[src/rtl/toy_burst_loader.sv]
// -----------------------------------------------------------------------------
// toy_burst_loader
//
// This module loads a burst of DEPTH words, each DATA_W bits wide, over a
// valid/ready handshake into an internal register bank. When the bank is full,
// the loader locks and refuses further input. A registered read port lets
// downstream toy datapaths read the stored words as configuration or seed
// values.
//
// Build option:
//   TOY_LOADER_REARM_EN
//     - Defined: 'rearm' in DONE unlocks the loader, so the block can be
//       reloaded any number of times.
//     - Undefined: DONE is terminal until 'reset' (load-once behaviour).
//       'rearm' is ignored.
//     - The port list is the same in both builds.
//
// Ports:
//   clk        in   1       rising-edge clock
//   reset      in   1       synchronous, active-high reset
//   in_data    in   DATA_W  word to load
//   in_valid   in   1       in_data is valid
//   in_ready   out  1       loader accepts a word this cycle (state != DONE)
//   rearm      in   1       unlock request (only honoured with the build option)
//   loaded     out  1       bank is full and locked (state == DONE)
//   word_count out  CW      words accepted since the last reset or rearm
//   rd_addr    in   AW      read address
//   rd_data    out  DATA_W  registered read data (0 for out-of-range address)
// -----------------------------------------------------------------------------
module toy_burst_loader #(
  parameter int DATA_W = 8,
  parameter int DEPTH  = 4,
  localparam int AW    = (DEPTH > 1) ? $clog2(DEPTH) : 1,
  localparam int CW    = $clog2(DEPTH + 1)
) (
  input  logic              clk,
  input  logic              reset,
  input  logic [DATA_W-1:0] in_data,
  input  logic              in_valid,
  output logic              in_ready,
  input  logic              rearm,
  output logic              loaded,
  output logic [CW-1:0]     word_count,
  input  logic [AW-1:0]     rd_addr,
  output logic [DATA_W-1:0] rd_data
);

  typedef enum logic [1:0] {
    ST_IDLE = 2'b00,
    ST_LOAD = 2'b01,
    ST_DONE = 2'b10
  } state_t;

  localparam logic [CW-1:0] LP_DEPTH_C = CW'(DEPTH);
  localparam logic [CW-1:0] LP_ONE_C   = CW'(1);
  localparam logic [CW-1:0] LP_ZERO_C  = CW'(0);
  localparam logic [AW:0]   LP_DEPTH_A = (AW + 1)'(DEPTH);

  state_t              r_state;
  logic [CW-1:0]       r_word_count;
  logic [DATA_W-1:0]   r_bank [DEPTH];
  logic [DATA_W-1:0]   r_rd_data;

  logic                w_xfer;
  logic [CW-1:0]       w_count_inc;
  logic [AW-1:0]       w_wr_idx;
  logic                w_last_xfer;
  logic                w_rd_in_range;
  logic [DATA_W-1:0]   w_rd_word;
  logic                w_rearm_hit;

  // Handshake flags are decoded straight from the registered state.
  assign in_ready   = (r_state != ST_DONE);
  assign loaded     = (r_state == ST_DONE);
  assign word_count = r_word_count;
  assign rd_data    = r_rd_data;

  // Decode transfer, write index and burst completion.
  always_comb begin
    w_xfer      = in_valid & in_ready;
    w_count_inc = r_word_count + LP_ONE_C;
    // word_count is below DEPTH whenever a write happens, so its low AW bits
    // address the bank directly.
    w_wr_idx    = r_word_count[AW-1:0];
    if (w_count_inc == LP_DEPTH_C) begin
      w_last_xfer = 1'b1;
    end else begin
      w_last_xfer = 1'b0;
    end
  end

  // Select read data; an address past the last entry reads as zero.
  always_comb begin
    w_rd_in_range = ({1'b0, rd_addr} < LP_DEPTH_A);
    if (w_rd_in_range) begin
      w_rd_word = r_bank[rd_addr];
    end else begin
      w_rd_word = '0;
    end
  end

`ifdef TOY_LOADER_REARM_EN
  // Rearm request is live only in this build.
  always_comb begin
    w_rearm_hit = rearm;
  end
`else
  // Rearm is functionally unconnected in the load-once build.
  logic w_unused_rearm;
  assign w_unused_rearm = rearm;

  // Tie off the rearm request in the load-once build.
  always_comb begin
    w_rearm_hit = 1'b0;
  end
`endif

  // Loader FSM, word counter, register bank and registered read port.
  always_ff @(posedge clk) begin
    if (reset) begin
      r_state      <= ST_IDLE;
      r_word_count <= LP_ZERO_C;
      r_rd_data    <= '0;
      for (int i = 0; i < DEPTH; i++) begin
        r_bank[i] <= '0;
      end
    end else begin
      // Sampled before any same-cycle write lands, so the read returns the
      // old contents.
      r_rd_data <= w_rd_word;

      case (r_state)
        ST_IDLE: begin
          if (w_xfer) begin
            r_bank[0]    <= in_data;
            r_word_count <= LP_ONE_C;
            r_state      <= (DEPTH == 1) ? ST_DONE : ST_LOAD;
          end else begin
            r_state <= ST_IDLE;
          end
        end

        ST_LOAD: begin
          // Gaps simply hold state and count; there is no timeout.
          if (w_xfer) begin
            r_bank[w_wr_idx] <= in_data;
            r_word_count     <= w_count_inc;
            if (w_last_xfer) begin
              r_state <= ST_DONE;
            end else begin
              r_state <= ST_LOAD;
            end
          end else begin
            r_state <= ST_LOAD;
          end
        end

        ST_DONE: begin
          // The bank is kept on rearm; only the count restarts.
          if (w_rearm_hit) begin
            r_state      <= ST_IDLE;
            r_word_count <= LP_ZERO_C;
          end else begin
            r_state <= ST_DONE;
          end
        end

        default: begin
          r_state      <= ST_IDLE;
          r_word_count <= LP_ZERO_C;
        end
      endcase
    end
  end

endmodule

[config.mk]
export PLATFORM = asap7
export DESIGN_NAME = toy_burst_loader
export DESIGN_NICKNAME = d
export VERILOG_FILES = /design/src/rtl/toy_burst_loader.sv
export SDC_FILE = /design/constraint.sdc
export NUM_CORES = 1
export LEC_CHECK = 0
export ABC_AREA = 1
export ABC_CLOCK_PERIOD_IN_PS = 770
export BUFFER_PORTS_ARGS = -buffer_cell BUFx2_ASAP7_75t_R
export CAP_MARGIN = 5
export CORE_MARGIN = 3
export CORE_UTILIZATION = 40
export CORNER = WC
export CTS_BUF_LIST = BUFx16f_ASAP7_75t_R
export DETAILED_ROUTE_END_ITERATION = 6
export SLEW_MARGIN = 20
export SYNTH_ARGS = -nofsm -noshare
export SYNTH_HDL_FRONTEND = slang
export SYNTH_SLANG_ARGS = --single-unit
export TNS_END_PERCENT = 30
[constraint.sdc]
# times in ps, capacitances in fF
create_clock -name clk -period 770 [get_ports clk]
set_clock_uncertainty 15 [all_clocks]
set_input_delay 154 -clock clk [delete_from_list [all_inputs] [get_ports clk]]
set_output_delay 154 -clock clk [all_outputs]
set_load 0.5 [all_outputs]
==> metrics.cfg <==
[route]
drt-initial-drc-count = 39
vias = 2109
m2Wirelength_microns = 264
vias_per_cell = 6.03
ant_nets = 0
routedWlPerCell_microns = 1.88
routed.top_layer = M5
wl_m4_microns = 58
drcViolationCount = 0
wirelength_microns = 659
route.m3.wl_microns = 313
drt_pass1_iterations = 2

[global_routing]
grt_pass1_wl_microns = 1050
grt_overflow = 0
grt_pass1_vias = 2006
grt_max_degree = 23
grt_usage = 0.0347

[critical_path]
path_max_fanout = 9
worstSetupPathType = flop to output port
crit_required_ps = 601
cp-end-kind = output port
critPathLaunchType = flop
r2r_cells = 4
arrival_ps = 336

[floorplanning]
ioPinCount = 27
dieWidth_microns = 15.4
rows = 33
dieArea_sq_um = 237
core_sq_um = 83.2
die_h_microns = 15.4
initial_utilization = 0.425

[finish]
drive_gt1_frac = 0.204
layout_commonest_cell = DFFHQNx1
n_antenna_cell = 0
most-common-layout-cells = 45 x DFFHQNx1, 39 x OAI21x1, 36 x INVx1
fillerInstances = 473
postLayoutCellArea_sq_um = 39.7
utilization = 0.477
final_net_count = 297
multi_input_area_sq_um = 19.0
ff_latch_area_sq_um = 13.1
area_growth_pct = 12.1

[power_and_ir_drop]
seqPwrFrac = 0.430
finalPower_w = 0.000141
pwr-share-clk = 0.427
p_sw_frac = 0.269
pwr-share-comb = 0.143
internal-power_w = 0.000103
p_leak_nw = 436
power_density_nw_per_um2 = 3550
ir_drop_mv = 1.31
p_switching_w = 0.0000379

[timing]
tns_ps = 0
fmax_ghz = 1.98
hold_viol_final = 0
grt_setup_unrepaired = no
whs_ps = 60.7
fin_crit_sh = 0.655
tightest_slew_ps = 237
slew_violations = 0
slew_headroom = 0.260
period_minus_slack_ps = 505
finalSetupViolCount = 0

[run_status]
status = completed

[placement]
dpl_cell_area_sq_um = 37.8
hpwl_microns = 490
portBuffers = 25
gp_congestion = 0.526

[clock_tree]
cts_setup_buffers = 0
cts-resized-gates = 0
clk_latency_ps = 57
clock_path_buffers = 2
hold_buffers = 0
cts_buffers = 5
clock-sinks = 45
htree_levels = 2
clk_pin_slew_worst_paths_ps = 17
root_buffer = BUFx16f
cts_tree = built

[synthesis]
ys_ff_latch = 45
ys_seq_area_frac = 0.371
synth_warnings = 1
ys_types = 18
synth_fp_nets = 277
postSynthCellCount = 263
syn-cell-area_sq_um = 35.4
synth_area_per_cell_sq_um = 0.135

[job]
drv_cap = 0

[worst_hold_path]
hold_depth = 1
hp-class = flop to flop

==> layout make-up <==
class                   count  share of cell area
inverters                  39              0.0441
flip-flops and latches     45               0.331
repair buffers             28              0.0515
clock buffers               5              0.0404
clock inverters             3             0.00698
well taps                  66              0.0485
multi-input cells         164               0.478
==> power by group through the flow <==
stage	Sequential [W]	Combinational, W	Clock (W)
after detailed placement	0.0000620	0.0000205	0
after CTS	0.0000606	0.0000205	0.0000607
after floorplan	0.0000611	0.0000177	0
final	0.0000606	0.0000202	0.0000602
after global placement	0.0000620	0.0000204	0
after global routing	0.0000607	0.0000215	0.0000629
==> critical path: stages (launching register included) <==
cell and delay, ps:
DFFHQNx1 132, INVx1 65, NOR2x1 34, INVx1 19, BUFx2 28
==> registers in the layout (all words and copies together), names as in the netlist <==
| register | flops |
|---|---|
| r_state | 2 |
| word_count | 3 |
| rd_data | 8 |
| r_bank | 32 |
==> logic make-up after synthesis <==
kind of cell / count (synthesis) / share of synthesized area
buffers and inverters: 54 / 0.0935
flip-flops: 45 / 0.371
AO/OA/AOI/OAI: 88 / 0.274
AND/OR/NAND/NOR: 76 / 0.261
==> cell usage after synthesis, drive strengths merged <==
| cell | number | area (sq um) |
|---|---|---|
| NOR2 | 17 | 1.55 |
| AOI21 | 30 | 3.50 |
| INV | 39 | 1.75 |
| OAI21 | 39 | 4.55 |
| NOR3 | 10 | 1.60 |
| OR2 | 8 | 0.700 |
| NAND2 | 8 | 0.758 |
| AO21 | 19 | 1.66 |
| AND2 | 9 | 0.787 |
| NAND3 | 24 | 3.85 |
| DFFHQN | 45 | 13.1 |
| BUF | 15 | 1.56 |
==> through the flow <==
stage / cells / setup WS (ps)
after global placement: 342 / 227
final: 350 / 265
after floorplan: 263 / 399
after global routing: 350 / 248
after CTS: 350 / 263
after detailed placement: 342 / 228
==> worst paths after layout <==
kind           startpoint            to  slack, ps
min reg2reg  r_bank[1][2]  r_bank[1][2]         61
max reg2reg    r_state[1]  r_bank[2][7]        274
max            r_state[0]      in_ready        265
min          r_bank[1][2]  r_bank[1][2]         61
==> routing by layer <==
layer / up-vias / GRT usage
M7: - / 0
M6: 0 / 0
M5: 0 / 0.0113
M4: 19 / 0.0179
M3: 72 / 0.0663
M2: 1122 / 0.0732
M1: 896 / -
Power figures use the tool's default switching activity.
